## config.mk

```make
export PLATFORM = asap7
export DESIGN_NAME = hazard_sequencer
export DESIGN_NICKNAME = d
export VERILOG_FILES = /design/src/rtl/pipe_ctrl_pkg.sv /design/src/rtl/forward_unit.sv /design/src/rtl/hazard_sequencer.sv
export SDC_FILE = /design/constraint.sdc
export NUM_CORES = 1
export LEC_CHECK = 0
export BUFFER_PORTS_ARGS = -buffer_cell BUFx2_ASAP7_75t_R
export CAP_MARGIN = 30
export CORE_MARGIN = 1
export CORE_UTILIZATION = 47
export CORNER = TC
export CTS_CLUSTER_DIAMETER = 5
export CTS_CLUSTER_SIZE = 30
export DETAILED_ROUTE_END_ITERATION = 6
export HOLD_SLACK_MARGIN = 5.0
export PLACE_DENSITY = 0.83
export SLEW_MARGIN = 40
export SYNTH_ARGS = -nofsm -noshare
export SYNTH_HDL_FRONTEND = slang
export SYNTH_SLANG_ARGS = --single-unit
```

## constraint.sdc

```tcl
# times in ps, capacitances in fF
create_clock -name clk -period 250 [get_ports clk]
set_clock_uncertainty 15 [all_clocks]
set_input_delay 37.5 -clock clk [delete_from_list [all_inputs] [get_ports clk]]
set_output_delay 37.5 -clock clk [all_outputs]
set_load 0.5 [all_outputs]
```

## src/rtl/pipe_ctrl_pkg.sv

```systemverilog
// Shared types and constants for the pipeline hazard/forwarding control slice.
package pipe_ctrl_pkg;

    // Memory-access sequencing states.
    typedef enum logic [1:0] {
        RUN  = 2'b00,
        WAIT = 2'b01,
        ERR  = 2'b10
    } state_e;

    // E-stage operand source selects.
    localparam logic [1:0] FWD_RF  = 2'b00;
    localparam logic [1:0] FWD_WB  = 2'b01;
    localparam logic [1:0] FWD_MEM = 2'b10;

    // E-stage select for one source register; the MEM result is younger so it beats WB.
    function automatic logic [1:0] fwd_e_sel(
        input logic [4:0] src,
        input logic       reg_write_m,
        input logic [4:0] write_reg_m,
        input logic       reg_write_w,
        input logic [4:0] write_reg_w
    );
        logic [1:0] sel;
        sel = FWD_RF;
        if (src != 5'd0 && reg_write_m && write_reg_m == src) begin
            sel = FWD_MEM;
        end else if (src != 5'd0 && reg_write_w && write_reg_w == src) begin
            sel = FWD_WB;
        end
        return sel;
    endfunction

endpackage

```

## src/rtl/forward_unit.sv

```systemverilog
// Combinational forwarding comparators for the E-stage ALU operands and the
// D-stage branch-compare operands.
module forward_unit
    import pipe_ctrl_pkg::*;
(
    input  logic [4:0] rs_d_i,
    input  logic [4:0] rt_d_i,
    input  logic [4:0] rs_e_i,
    input  logic [4:0] rt_e_i,
    input  logic [4:0] write_reg_m_i,
    input  logic [4:0] write_reg_w_i,
    input  logic       reg_write_m_i,
    input  logic       reg_write_w_i,
    output logic [1:0] forward_ae_o,
    output logic [1:0] forward_be_o,
    output logic       forward_ad_o,
    output logic       forward_bd_o
);

    // Operand bypass selects; register 0 is never forwarded.
    always_comb begin
        forward_ae_o = fwd_e_sel(rs_e_i, reg_write_m_i, write_reg_m_i,
                                 reg_write_w_i, write_reg_w_i);
        forward_be_o = fwd_e_sel(rt_e_i, reg_write_m_i, write_reg_m_i,
                                 reg_write_w_i, write_reg_w_i);
        forward_ad_o = (rs_d_i != 5'd0) && reg_write_m_i && (write_reg_m_i == rs_d_i);
        forward_bd_o = (rt_d_i != 5'd0) && reg_write_m_i && (write_reg_m_i == rt_d_i);
    end

endmodule

```

## src/rtl/hazard_sequencer.sv

```systemverilog
// Pipeline stall/flush/forward control with a timed data-memory wait handshake.
// Optional saturating perf counters (StallCnt/FlushCnt) under HAZARD_PERF_CNT_EN.
module hazard_sequencer
    import pipe_ctrl_pkg::*;
#(
    parameter int unsigned MEM_TIMEOUT = 16,
    parameter int unsigned CNT_W       = 32
) (
    input  logic             clk,
    input  logic             rst,
    input  logic [4:0]       RsD,
    input  logic [4:0]       RtD,
    input  logic [4:0]       RsE,
    input  logic [4:0]       RtE,
    input  logic [4:0]       WriteRegE,
    input  logic [4:0]       WriteRegM,
    input  logic [4:0]       WriteRegW,
    input  logic             RegWriteE,
    input  logic             RegWriteM,
    input  logic             RegWriteW,
    input  logic             MemtoRegE,
    input  logic             MemtoRegM,
    input  logic             BranchD,
    input  logic             PCSrcD,
    input  logic             JumpD,
    input  logic             MemReqM,
    input  logic             MemReadyM,
    output logic             StallF,
    output logic             StallD,
    output logic             StallE,
    output logic             StallM,
    output logic             FlushD,
    output logic             FlushE,
    output logic             FlushW,
    output logic [1:0]       ForwardAE,
    output logic [1:0]       ForwardBE,
    output logic             ForwardAD,
    output logic             ForwardBD,
    output logic             MemErr
`ifdef HAZARD_PERF_CNT_EN
    ,
    output logic [CNT_W-1:0] StallCnt,
    output logic [CNT_W-1:0] FlushCnt
`endif
);

    if (MEM_TIMEOUT < 2 || MEM_TIMEOUT > 255 || CNT_W == 0) begin : g_param_check
        $error("hazard_sequencer: MEM_TIMEOUT must be 2..255 and CNT_W nonzero");
    end

    localparam logic [7:0] WaitLast = 8'(MEM_TIMEOUT - 1);

    logic       lwstall, brstall, memwait;
    state_e     state_q, state_d;
    logic [7:0] wait_cnt_q, wait_cnt_d;
    logic       mem_err_q, mem_err_d;
    logic       stall_f, stall_d, stall_e, stall_m;
    logic       flush_d, flush_e, flush_w;
    logic [1:0] fwd_ae, fwd_be;
    logic       fwd_ad, fwd_bd;

    assign memwait = MemReqM & ~MemReadyM;
    assign lwstall = MemtoRegE & ((RtE == RsD) | (RtE == RtD));
    assign brstall = BranchD & ((RegWriteE & ((WriteRegE == RsD) | (WriteRegE == RtD))) |
                                (MemtoRegM & ((WriteRegM == RsD) | (WriteRegM == RtD))));

    forward_unit u_forward_unit (
        .rs_d_i        (RsD),
        .rt_d_i        (RtD),
        .rs_e_i        (RsE),
        .rt_e_i        (RtE),
        .write_reg_m_i (WriteRegM),
        .write_reg_w_i (WriteRegW),
        .reg_write_m_i (RegWriteM),
        .reg_write_w_i (RegWriteW),
        .forward_ae_o  (fwd_ae),
        .forward_be_o  (fwd_be),
        .forward_ad_o  (fwd_ad),
        .forward_bd_o  (fwd_bd)
    );

    // Wait sequencing: count stalled WAIT cycles and trip to ERR before the counter can wrap.
    always_comb begin
        state_d    = state_q;
        wait_cnt_d = wait_cnt_q;
        unique case (state_q)
            RUN: begin
                wait_cnt_d = '0;
                if (memwait) state_d = WAIT;
            end
            WAIT: begin
                if (MemReadyM) begin
                    state_d    = RUN;
                    wait_cnt_d = '0;
                end else if (memwait) begin
                    if (wait_cnt_q == WaitLast) state_d = ERR;
                    else                        wait_cnt_d = wait_cnt_q + 8'd1;
                end
            end
            ERR: ;
            default: begin
                state_d    = RUN;
                wait_cnt_d = '0;
            end
        endcase
        mem_err_d = mem_err_q | (state_d == ERR);
    end

    // State, wait counter and sticky error register.
    always_ff @(posedge clk or negedge rst) begin
        if (!rst) begin
            state_q    <= RUN;
            wait_cnt_q <= '0;
            mem_err_q  <= 1'b0;
        end else begin
            state_q    <= state_d;
            wait_cnt_q <= wait_cnt_d;
            mem_err_q  <= mem_err_d;
        end
    end

    // Stall/flush priority: error or memory wait freezes everything, then load/branch stalls,
    // then control-transfer flush. A taken branch is held off while any stall is active.
    always_comb begin
        stall_f = 1'b0;
        stall_d = 1'b0;
        stall_e = 1'b0;
        stall_m = 1'b0;
        flush_d = 1'b0;
        flush_e = 1'b0;
        flush_w = 1'b0;
        if (state_q == ERR || memwait) begin
            stall_f = 1'b1;
            stall_d = 1'b1;
            stall_e = 1'b1;
            stall_m = 1'b1;
            flush_w = 1'b1;
        end else if (lwstall || brstall) begin
            stall_f = 1'b1;
            stall_d = 1'b1;
            flush_e = 1'b1;
        end else if (PCSrcD || JumpD) begin
            flush_d = 1'b1;
        end
    end

    // Every control output is held quiet while reset is asserted.
    assign StallF    = rst & stall_f;
    assign StallD    = rst & stall_d;
    assign StallE    = rst & stall_e;
    assign StallM    = rst & stall_m;
    assign FlushD    = rst & flush_d;
    assign FlushE    = rst & flush_e;
    assign FlushW    = rst & flush_w;
    assign ForwardAE = rst ? fwd_ae : FWD_RF;
    assign ForwardBE = rst ? fwd_be : FWD_RF;
    assign ForwardAD = rst & fwd_ad;
    assign ForwardBD = rst & fwd_bd;
    assign MemErr    = mem_err_q;

`ifdef HAZARD_PERF_CNT_EN
    logic [CNT_W-1:0] stall_cnt_q, flush_cnt_q;

    // Saturating event counters; ungated terms are fine since reset clears the counters.
    always_ff @(posedge clk or negedge rst) begin
        if (!rst) begin
            stall_cnt_q <= '0;
            flush_cnt_q <= '0;
        end else begin
            if (stall_f && stall_cnt_q != '1) stall_cnt_q <= stall_cnt_q + CNT_W'(1);
            if ((flush_d || flush_e) && flush_cnt_q != '1) begin
                flush_cnt_q <= flush_cnt_q + CNT_W'(1);
            end
        end
    end

    assign StallCnt = stall_cnt_q;
    assign FlushCnt = flush_cnt_q;
`else
    // Perf counters not built.
`endif

endmodule

```

==> impl_metrics.py, run 1 <==
metrics = {
    "routing": {
        "vias": 1918,
        "dr.pass1.iters": 3,
        "post-route-drc-count": 0,
        "wl_m3_um": 291,
        "drt-initial-drc-count": 19,
        "wl_m2_um": 168,
        "wl_m4_um": 47,
        "vias_per_cell": 6.167,
        "ant_nets": 0,
        "wl_per_cell_um": 1.762,
        "drt_wl_total_um": 548,
    },
    "final_layout": {
        "area_delta_synth_final_pct": 51.75,
        "drive_gt1_share_pct": 67.30,
        "instances_no_fill": 311,
        "fin_util_pct": 75.07,
        "diodes": 0,
        "nFillCells": 202,
        "nets": 311,
        "fin_area_um2": 32.83,
    },
    "sta": {
        "max-slew-margin-rel_pct": 85.16,
        "hold_violations": 0,
        "finalCriticalPeriod_ps": 288.8,
        "setup_ws_ps": -38.78,
        "rsz0062_at_grt": "true",
        "fin_crit_sh_pct": 115.5,
        "tightest_slew_ps": 47.49,
        "fmax_mhz": 3463,
        "finalMaxSlewViolations": 0,
        "report.final.setup_viol": 16,
    },
    "status": {
        "status": "complete, but fails checks",
        "violations": "setup timing",
    },
    "place": {
        "place_ws_ps": -29.44,
        "port_buffers": 60,
        "dpl.cell_count": 301,
        "placed_area_um2": 30.25,
        "dp_hpwl_um": 446.2,
        "gp_congestion": 0.5220,
    },
    "global_route": {
        "first_global_vias": 2071,
        "grt_start_max_net_pins": 20,
        "grt_util_all_layers_pct": 9.133,
        "grt_pass1_wl_um": 899,
        "grt_overflow": 0,
    },
    "min_path": {
        "holdCritPathClass": "in2async",
    },
    "worst_setup_path": {
        "cp_cell_sequence": "INVx2 -> AND2x4 -> AO21x1 -> OR2x2 -> OA21x2 -> BUFx3",
        "r2r_cells": 6,
        "start_kind": "flop",
        "path_max_fanout": 3,
        "slowest_delay_ps": 68,
        "r2r_slack_ps": -15,
        "critPathCaptureType": "primary output",
        "cp.required_ps": 198,
        "r2r-end": "wait_cnt_q[7]",
        "setup.worst_path.class": "reg2out",
        "cp_slowest_cell": "DFFASRHQNx1",
        "regToRegStartpoint": "wait_cnt_q[1]",
        "cp_data_arrival_time_ps": 236,
    },
    "logic_synthesis": {
        "syn_area_um2": 21.64,
        "yosysUniqueCellTypes": 27,
        "ys_ff_latch": 11,
        "yosys_warnings": 1,
        "synthTopCellsByArea": "XNOR2x2 (38%), DFFASRHQNx1 (19%), AND5x1 (4.9%)",
        "syn-instance-count": 158,
        "syn_avg_cell_area_um2": 0.1369,
        "synth_area_leader_cell": "XNOR2x2",
        "synth_top_area_share_pct": 37.80,
        "async_flop_share_pct": 100.0,
        "synth-main-ff-cell": "DFFASRHQNx1",
        "yosysSeqAreaShare_pct": 19.27,
    },
    "power": {
        "finalPower_w": 0.0001592,
        "p_leak_nw": 29.35,
        "powerDensity_nw_per_um2": 4850,
        "peakVddDrop_mv": 1.306,
    },
    "floorplan": {
        "start_util_pct": 49.47,
        "die-width_um": 8.784,
        "fp.dieArea_um2": 77.16,
        "num_rows": 24,
        "die_h_um": 8.784,
        "io_pins": 61,
        "fp.coreArea_um2": 43.74,
    },
    "clocking": {
        "cts.path.max_buffers": 2,
        "cts_buffers": 3,
        "insertion_delay_ps": 41,
        "clkSinkCount": 11,
        "clk_pin_slew_worst_paths_ps": 23,
        "htree_levels": 1,
        "root_buffer": "BUFx2",
        "tritoncts": "done",
    },
    "run": {
        "cap_viol_max_count": 0,
    },
}
[logic make-up after synthesis]
family | synth area share [%]
XOR/XNOR | 37.80
AO/OA/AOI/OAI | 12.47
other | 0.2022
AND/OR/NAND/NOR | 25.94
flip-flops | 19.27
buffers and inverters | 4.313
[per-stage QoR]
step,hold WS [ps],setup TNS [ps]
6_report,5.971,-264.3
3_5_place_dp,39.22,-227.6
3_3_place_gp,39.25,-217.3
5_1_grt,6.390,-356.1
4_1_cts,7.010,-258.6
2_1_floorplan,1.337,-109.7
[how the worst max path moves through the flow]
stage                  startpoint             to  slack, ps  cells past startpoint
floorplan           wait_cnt_q[0]  wait_cnt_q[0]        -24                      6
CTS                    state_q[1]         StallF        -39                      6
finish                 state_q[1]         StallD        -39                      6
global placement     WriteRegM[0]         StallF        -28                      7
detailed placement   WriteRegM[0]         StallF        -29                      7
global route           state_q[1]         StallF        -46                      6
[power by group]
| part | total, W | switching [W] | leakage (nW) | internal (W) |
|---|---|---|---|---|
| Combinational | 0.0000943 | 0.0000345 | 27.5 | 0.0000597 |
| Clock | 0.0000346 | 0.0000184 | 0.273 | 0.0000162 |
| Sequential | 0.0000303 | 0.000000597 | 1.57 | 0.0000297 |
| Total | 0.000159 | 0.0000536 | 29.4 | 0.000106 |
[layout make-up]
| type | count | area [um2] | area share [%] |
|---|---|---|---|
| sequential | 11 | 4.170 | 12.70 |
| multi-input combinational | 129 | 17.26 | 52.58 |
| tap | 48 | 1.400 | 4.263 |
| tie | 11 | 0.4811 | 1.465 |
| inverter | 13 | 0.5832 | 1.776 |
| timing repair buffer | 95 | 8.646 | 26.33 |
| clock buffer | 4 | 0.2916 | 0.8881 |
[layer usage]
layer	share of wire, %	vias to the layer above	GRT usage [%]
M5	7.5	0	4.994
M3	53	113	20.45
M7	0	-	0
M6	0	0	0
M4	8.6	40	3.700
M1	-	756	-
M2	31	1009	15.13
[state kept, by name (all words and copies together) (netlist names)]
name        flops
state_q         2
wait_cnt_q      8
MemErr          1
[synth_stat cells (all sizes together), types with 3 or more instances]
| cell | number |
|---|---|
| XNOR2 | 51 |
| INV | 13 |
| DFFASRHQN | 11 |
| AND4 | 9 |
| AND5 | 9 |
| OA21 | 9 |
| NAND2 | 7 |
| AND2 | 6 |
| AND3 | 5 |
| OAI21 | 5 |
| OR3 | 5 |
| BUF | 4 |
| OR5 | 4 |
| AO21 | 3 |
| OR2 | 3 |
[timing repair]
item                       in CTS  in global routing
hold endpoints to repair       11                  0
resized for setup              41                  5
cloned                          0                  0
pin swaps                      18                 11
setup endpoints to repair      16                 20
hold buffers                    1                  0
setup buffers                   5                  3
[critical path: cells and delay by family (launching register included)]
family / cells / cell delay, ps
and+or+nand+nor: 2 / 45
AOI/OAI and AO/OA: 2 / 48
buffers and inverters: 2 / 33
DFF: 1 / 68
[placed cells by master (no fill, tap or decap), drive strengths merged]
master     instances
BUF               99
XNOR2             51
INV               13
DFFASRHQN         11
TIEHI             11
OA21               9
AND4               9
AND5               9
NAND2              7
AND2               6
OR3                5
AND3               5
OAI21              5
OR5                4
AO21               3
OR2                3
OR4                2
OA211              2
NOR2               2
AOI211             2
NOR3               2
NAND3              1
AO22               1
OA31               1
(Power assumes the default switching activity.)
==> run 2, diff against run 1 <==
Settings changed: CORE_UTILIZATION 47 to 40, PLACE_DENSITY 0.83 to 0.74.
==> run 2 against run 1 <==
The flow still finishes with violations (setup timing). Wire length is 7.5% lower. Global-route usage is 1.6 points lower. Sequential share of layout area is 0.12 points lower. Total power is 0.54% higher. Combinational power is 2% higher. Count of clock-buffer cells in the layout stayed put. Clock power is 2% lower. Hold slack better by 5.2 ps. Critical path depth is 1 lower. Largest power group unchanged.
==> impl_metrics.py, run 2 (synthesis results as in run 1) <==
metrics = {
    "status": {
        "status": "complete, but fails checks",
        "violations": "setup timing",
    },
    "sta": {
        "finalCriticalPeriod_ps": 285.2,
        "hold_violations": 0,
        "fmax_mhz": 3507,
        "fin_crit_sh_pct": 114.1,
        "max-slew-margin-rel_pct": 86.96,
        "fin_tns_setup_ps": -256.7,
        "tightest_slew_ps": 41.72,
        "rsz0062_at_grt": "true",
        "finalMaxSlewViolations": 0,
        "setup_ws_ps": -35.16,
        "report.final.setup_viol": 17,
    },
    "global_route": {
        "grt_start_max_net_pins": 14,
        "grt_pass1_wl_um": 854,
        "first_global_vias": 1922,
        "grt_overflow": 0,
        "grt_util_all_layers_pct": 7.507,
    },
    "worst_setup_path": {
        "cp_data_arrival_time_ps": 233,
        "setup.worst_path.class": "reg2out",
        "cp_cell_sequence": "AND2x2 -> AO21x1 -> OR2x2 -> OA21x2 -> BUFx3",
        "path_max_fanout": 3,
        "start_kind": "flop",
        "cp.required_ps": 198,
        "critPathCaptureType": "primary output",
        "slowest_delay_ps": 71,
        "r2r_slack_ps": -19,
        "cp_slowest_cell": "DFFASRHQNx1",
    },
    "power": {
        "p_leak_nw": 29.94,
        "finalPower_w": 0.0001601,
        "powerDensity_nw_per_um2": 4829,
        "peakVddDrop_mv": 1.170,
    },
    "routing": {
        "post-route-drc-count": 0,
        "wl_per_cell_um": 1.589,
        "wl_m4_um": 40,
        "vias_per_cell": 5.840,
        "wl_m3_um": 257,
        "dr.pass1.iters": 3,
        "drt-initial-drc-count": 8,
        "drt_wl_total_um": 507,
        "wl_m2_um": 180,
        "ant_nets": 0,
        "highest_layer": "M5",
        "vias": 1863,
    },
    "clocking": {
        "insertion_delay_ps": 41,
        "cts.path.max_buffers": 2,
        "clkSinkCount": 11,
        "htree_levels": 1,
        "clk_pin_slew_worst_paths_ps": 22,
        "tritoncts": "done",
        "cts_buffers": 3,
        "root_buffer": "BUFx2",
    },
    "final_layout": {
        "regMostFlops": "wait_cnt_q",
        "fin_util_pct": 64.79,
        "final_common_cell": "BUFx3",
        "drive_gt1_share_pct": 68.16,
        "area_delta_synth_final_pct": 53.23,
        "largest_reg_flops": 8,
        "final_cell_mix": "BUFx3 (54), XNOR2x2 (51), BUFx2 (35), INVx1 (12)",
        "nets": 315,
        "diodes": 0,
    },
    "floorplan": {
        "die_h_um": 9.354,
        "start_util_pct": 42.28,
        "fp.dieArea_um2": 87.50,
        "io_pins": 61,
        "die-width_um": 9.354,
        "fp.coreArea_um2": 51.18,
        "num_rows": 26,
    },
    "min_path": {
        "holdCritPathClass": "in2reg",
    },
    "place": {
        "place_ws_ps": -27.94,
        "gp_congestion": 0.5503,
        "dp_hpwl_um": 418.7,
        "port_buffers": 60,
    },
    "run": {
        "cap_viol_max_count": 0,
    },
}
==> run 2: cell count changes in the layout (fill, tap and decap cells not counted), sizes merged <==
cell  delta
BUF      +4
==> run 2: worst max-delay path, delay by kind of cell, from the launching register on <==
family | cells | cell delay (ps)
AOI/OAI and AO/OA | 2 | 49
and+or+nand+nor | 2 | 53
DFF | 1 | 71
buffers and inverters | 1 | 17
==> run 2: through the flow <==
step	instance area (um2)	cells	hold WS, ps
floorplan	22.07	168	1.337
global placement	30.17	304	22.79
detailed placement	30.17	304	22.99
CTS	32.99	318	5.373
global route	33.15	319	12.98
finish	33.15	319	11.16
==> run 2: final timing paths <==
path	end	depth (start not counted)	start
worst max-delay path	StallD	5	state_q[0]
worst min-delay path	state_q[0]	3	MemReadyM
worst max register to register	wait_cnt_q[6]	6	wait_cnt_q[2]
worst min register to register	MemErr	2	MemErr
max in group asynchronous	wait_cnt_q[3]	4	rst
min in group asynchronous	state_q[0]	4	rst
==> run 2: layout make-up <==
type | count | area, um2
clock buffers | 4 | 0.2916
fillers | 247 | 18.02
inverters | 13 | 0.5832
multi-input cells | 129 | 17.03
flip-flops and latches | 11 | 4.170
well taps | 52 | 1.516
tie cells | 11 | 0.4811
repair buffers | 99 | 9.083
==> run 2: power by group <==
| group | switching, W | total (W) | leakage (nW) | internal (W) |
|---|---|---|---|---|
| registers | 0.000000484 | 0.0000302 | 1.57 | 0.0000297 |
| clock network | 0.0000176 | 0.0000338 | 0.273 | 0.0000162 |
| logic | 0.0000342 | 0.0000961 | 28.1 | 0.0000618 |
| total | 0.0000523 | 0.000160 | 29.9 | 0.000108 |
==> run 2: routing by layer <==
metal	GRT usage, %	up-vias
M6	0	0
M1	-	765
M2	14.87	973
M4	3.469	37
M3	15.37	88
M7	0	-
M5	2.790	0
==> run 2: what timing repair did <==
item	CTS	global route
endpoints found under the hold margin	10	2
setup buffers	8	0
resized for setup	54	3
pin swaps	26	10
endpoints found under the setup margin	21	21
hold buffers	2	1
==> run 3, diff against run 2 <==
Settings changed: BUFFER_PORTS_ARGS -buffer_cell BUFx2_ASAP7_75t_R to -buffer_cell BUFx4_ASAP7_75t_R.
==> run 3 against run 2 <==
Final cell count shrank 1.9%. Global-route usage is 0.074 points lower. Combinational power up 4%. Clock power hardly changed. Sequential cell count is the same. Wire length rose by 0.59%. The flow still finishes with violations (setup timing). First-iteration DRC count rose by 13%.
==> impl_metrics.py, run 3 (synthesis results as in run 1) <==
metrics = {
    "worst_setup_path": {
        "critPathCaptureType": "primary output",
        "cp.required_ps": 198,
        "setup.worst_path.class": "reg2out",
        "cp_data_arrival_time_ps": 239,
        "path_max_fanout": 3,
        "start_kind": "flop",
    },
    "power": {
        "swShare_pct": 31.64,
        "peakVddDrop_mv": 1.119,
        "p_leak_nw": 32.24,
        "p_switching_w": 0.00005181,
        "pwr-share-seq_pct": 18.4,
        "p_clk_share_pct": 20.5,
        "internal_power_w": 0.0001119,
        "powerDensity_nw_per_um2": 4777,
        "power_frac_comb_pct": 61.1,
    },
    "floorplan": {
        "fp.coreArea_um2": 51.18,
        "die-width_um": 9.354,
        "num_rows": 26,
        "start_util_pct": 42.28,
        "io_pins": 61,
        "fp.dieArea_um2": 87.50,
        "die_h_um": 9.354,
    },
    "clocking": {
        "clkSinkCount": 11,
        "htree_levels": 1,
        "insertion_delay_ps": 40,
        "clk_pin_slew_worst_paths_ps": 21,
        "tritoncts": "done",
        "root_buffer": "BUFx2",
        "cts_buffers": 3,
        "cts.path.max_buffers": 2,
    },
    "global_route": {
        "grt_overflow": 0,
        "grt_util_all_layers_pct": 7.433,
        "first_global_vias": 1938,
        "grt_pass1_wl_um": 854,
        "grt_start_max_net_pins": 20,
    },
    "status": {
        "status": "complete, but fails checks",
        "violations": "setup timing",
    },
    "sta": {
        "report.final.setup_viol": 17,
        "tightest_slew_ps": 50.94,
        "hold_violations": 0,
        "fin_crit_sh_pct": 116.6,
        "setup_ws_ps": -41.39,
        "max-slew-margin-rel_pct": 84.08,
        "fmax_mhz": 3432,
        "finalMaxSlewViolations": 0,
        "fin_tns_setup_ps": -305.8,
        "rsz0062_at_grt": "true",
        "finalCriticalPeriod_ps": 291.4,
    },
    "routing": {
        "vias": 1869,
        "vias_per_cell": 5.971,
        "wl_m3_um": 254,
        "wl_per_cell_um": 1.629,
        "wl_m2_um": 176,
        "drt-initial-drc-count": 9,
        "wl_m4_um": 55,
        "drt_wl_total_um": 510,
        "post-route-drc-count": 0,
        "dr.pass1.iters": 4,
        "ant_nets": 0,
    },
    "final_layout": {
        "drive_gt1_share_pct": 66.67,
        "largest_reg_flops": 8,
        "area_delta_synth_final_pct": 58.42,
        "final_common_cell": "XNOR2x2",
        "diodes": 0,
        "regMostFlops": "wait_cnt_q",
        "final_cell_mix": "XNOR2x2 (51), BUFx3 (28), BUFx4 (27), BUFx4f (26), INVx1 (12)",
        "nets": 309,
        "fin_util_pct": 66.98,
    },
    "min_path": {
        "holdCritPathClass": "in2async",
    },
    "place": {
        "port_buffers": 60,
        "place_ws_ps": -36.94,
        "gp_congestion": 0.5253,
        "dp_hpwl_um": 419.4,
    },
    "run": {
        "cap_viol_max_count": 0,
    },
}
## run 3: changes by cell type in the layout (fill, tap and decap cells not counted), sizes merged
cell,change
BUF,-6
## run 3: critical path, stage by stage (launching register included)
cell	delay, ps
DFFASRHQNx1	67
INVx2	14
AND2x2	24
AO21x1	25
OR2x2	24
OA21x2	26
BUFx4f	18
## run 3: area by class of cell
| class | count | area (um2) |
|---|---|---|
| multi-input combinational | 129 | 17.09 |
| fill | 259 | 16.90 |
| timing repair buffer | 93 | 10.15 |
| sequential | 11 | 4.170 |
| tap | 52 | 1.516 |
| inverter | 13 | 0.5832 |
| tie | 11 | 0.4811 |
| clock buffer | 4 | 0.2916 |
## run 3: repair_timing
item	in CTS	in global routing
setup buffers	5	1
hold endpoints to repair	11	0
gates cloned	0	0
pin swaps	39	13
endpoints found under the setup margin	22	19
hold buffers	1	0
resized for setup	48	2
## run 3: final timing paths
| kind | startpoint | endpoint | slack [ps] | cells after the start |
|---|---|---|---|---|
| setup / recovery | state_q[1] | StallD | -41 | 6 |
| hold / removal | rst | state_q[1] | 11 | 3 |
| setup reg to reg | wait_cnt_q[3] | wait_cnt_q[7] | -16 | 6 |
| hold reg to reg | MemErr | MemErr | 56 | 2 |
| max in group asynchronous | rst | wait_cnt_q[4] | 193 | 3 |
| min in group clk | MemReadyM | state_q[0] | 15 | 3 |
## run 3: metrics by stage
step | hold slack (ps) | area [um2] | power (W) | std cells
floorplan | 1.337 | 22.07 | 0.00008087 | 168
global placement | 42.41 | 31.89 | 0.0001235 | 303
detailed placement | 42.43 | 31.89 | 0.0001240 | 303
CTS | 10.98 | 34.16 | 0.0001640 | 312
global route | 10.56 | 34.28 | 0.0001700 | 313
finish | 10.81 | 34.28 | 0.0001637 | 313
## run 3: routing by layer
metal  global-route usage [%]  up-vias  part of all wire (%)
M7                          0        -                     0
M6                          0        0                     0
M5                      2.007        0                   4.7
M4                      3.188       35                    11
M3                      15.62      124                    50
M2                      15.12      958                    35
M1                          -      752                     -
## run 3: power by group through the flow
stage	clock network, W	logic (W)	registers [W]
2_1_floorplan	0	0.0000494	0.0000314
3_3_place_gp	0	0.0000922	0.0000313
3_5_place_dp	0	0.0000927	0.0000313
4_1_cts	0.0000342	0.0000997	0.0000301
5_1_grt	0.0000361	0.000104	0.0000301
6_report	0.0000336	0.000100	0.0000301
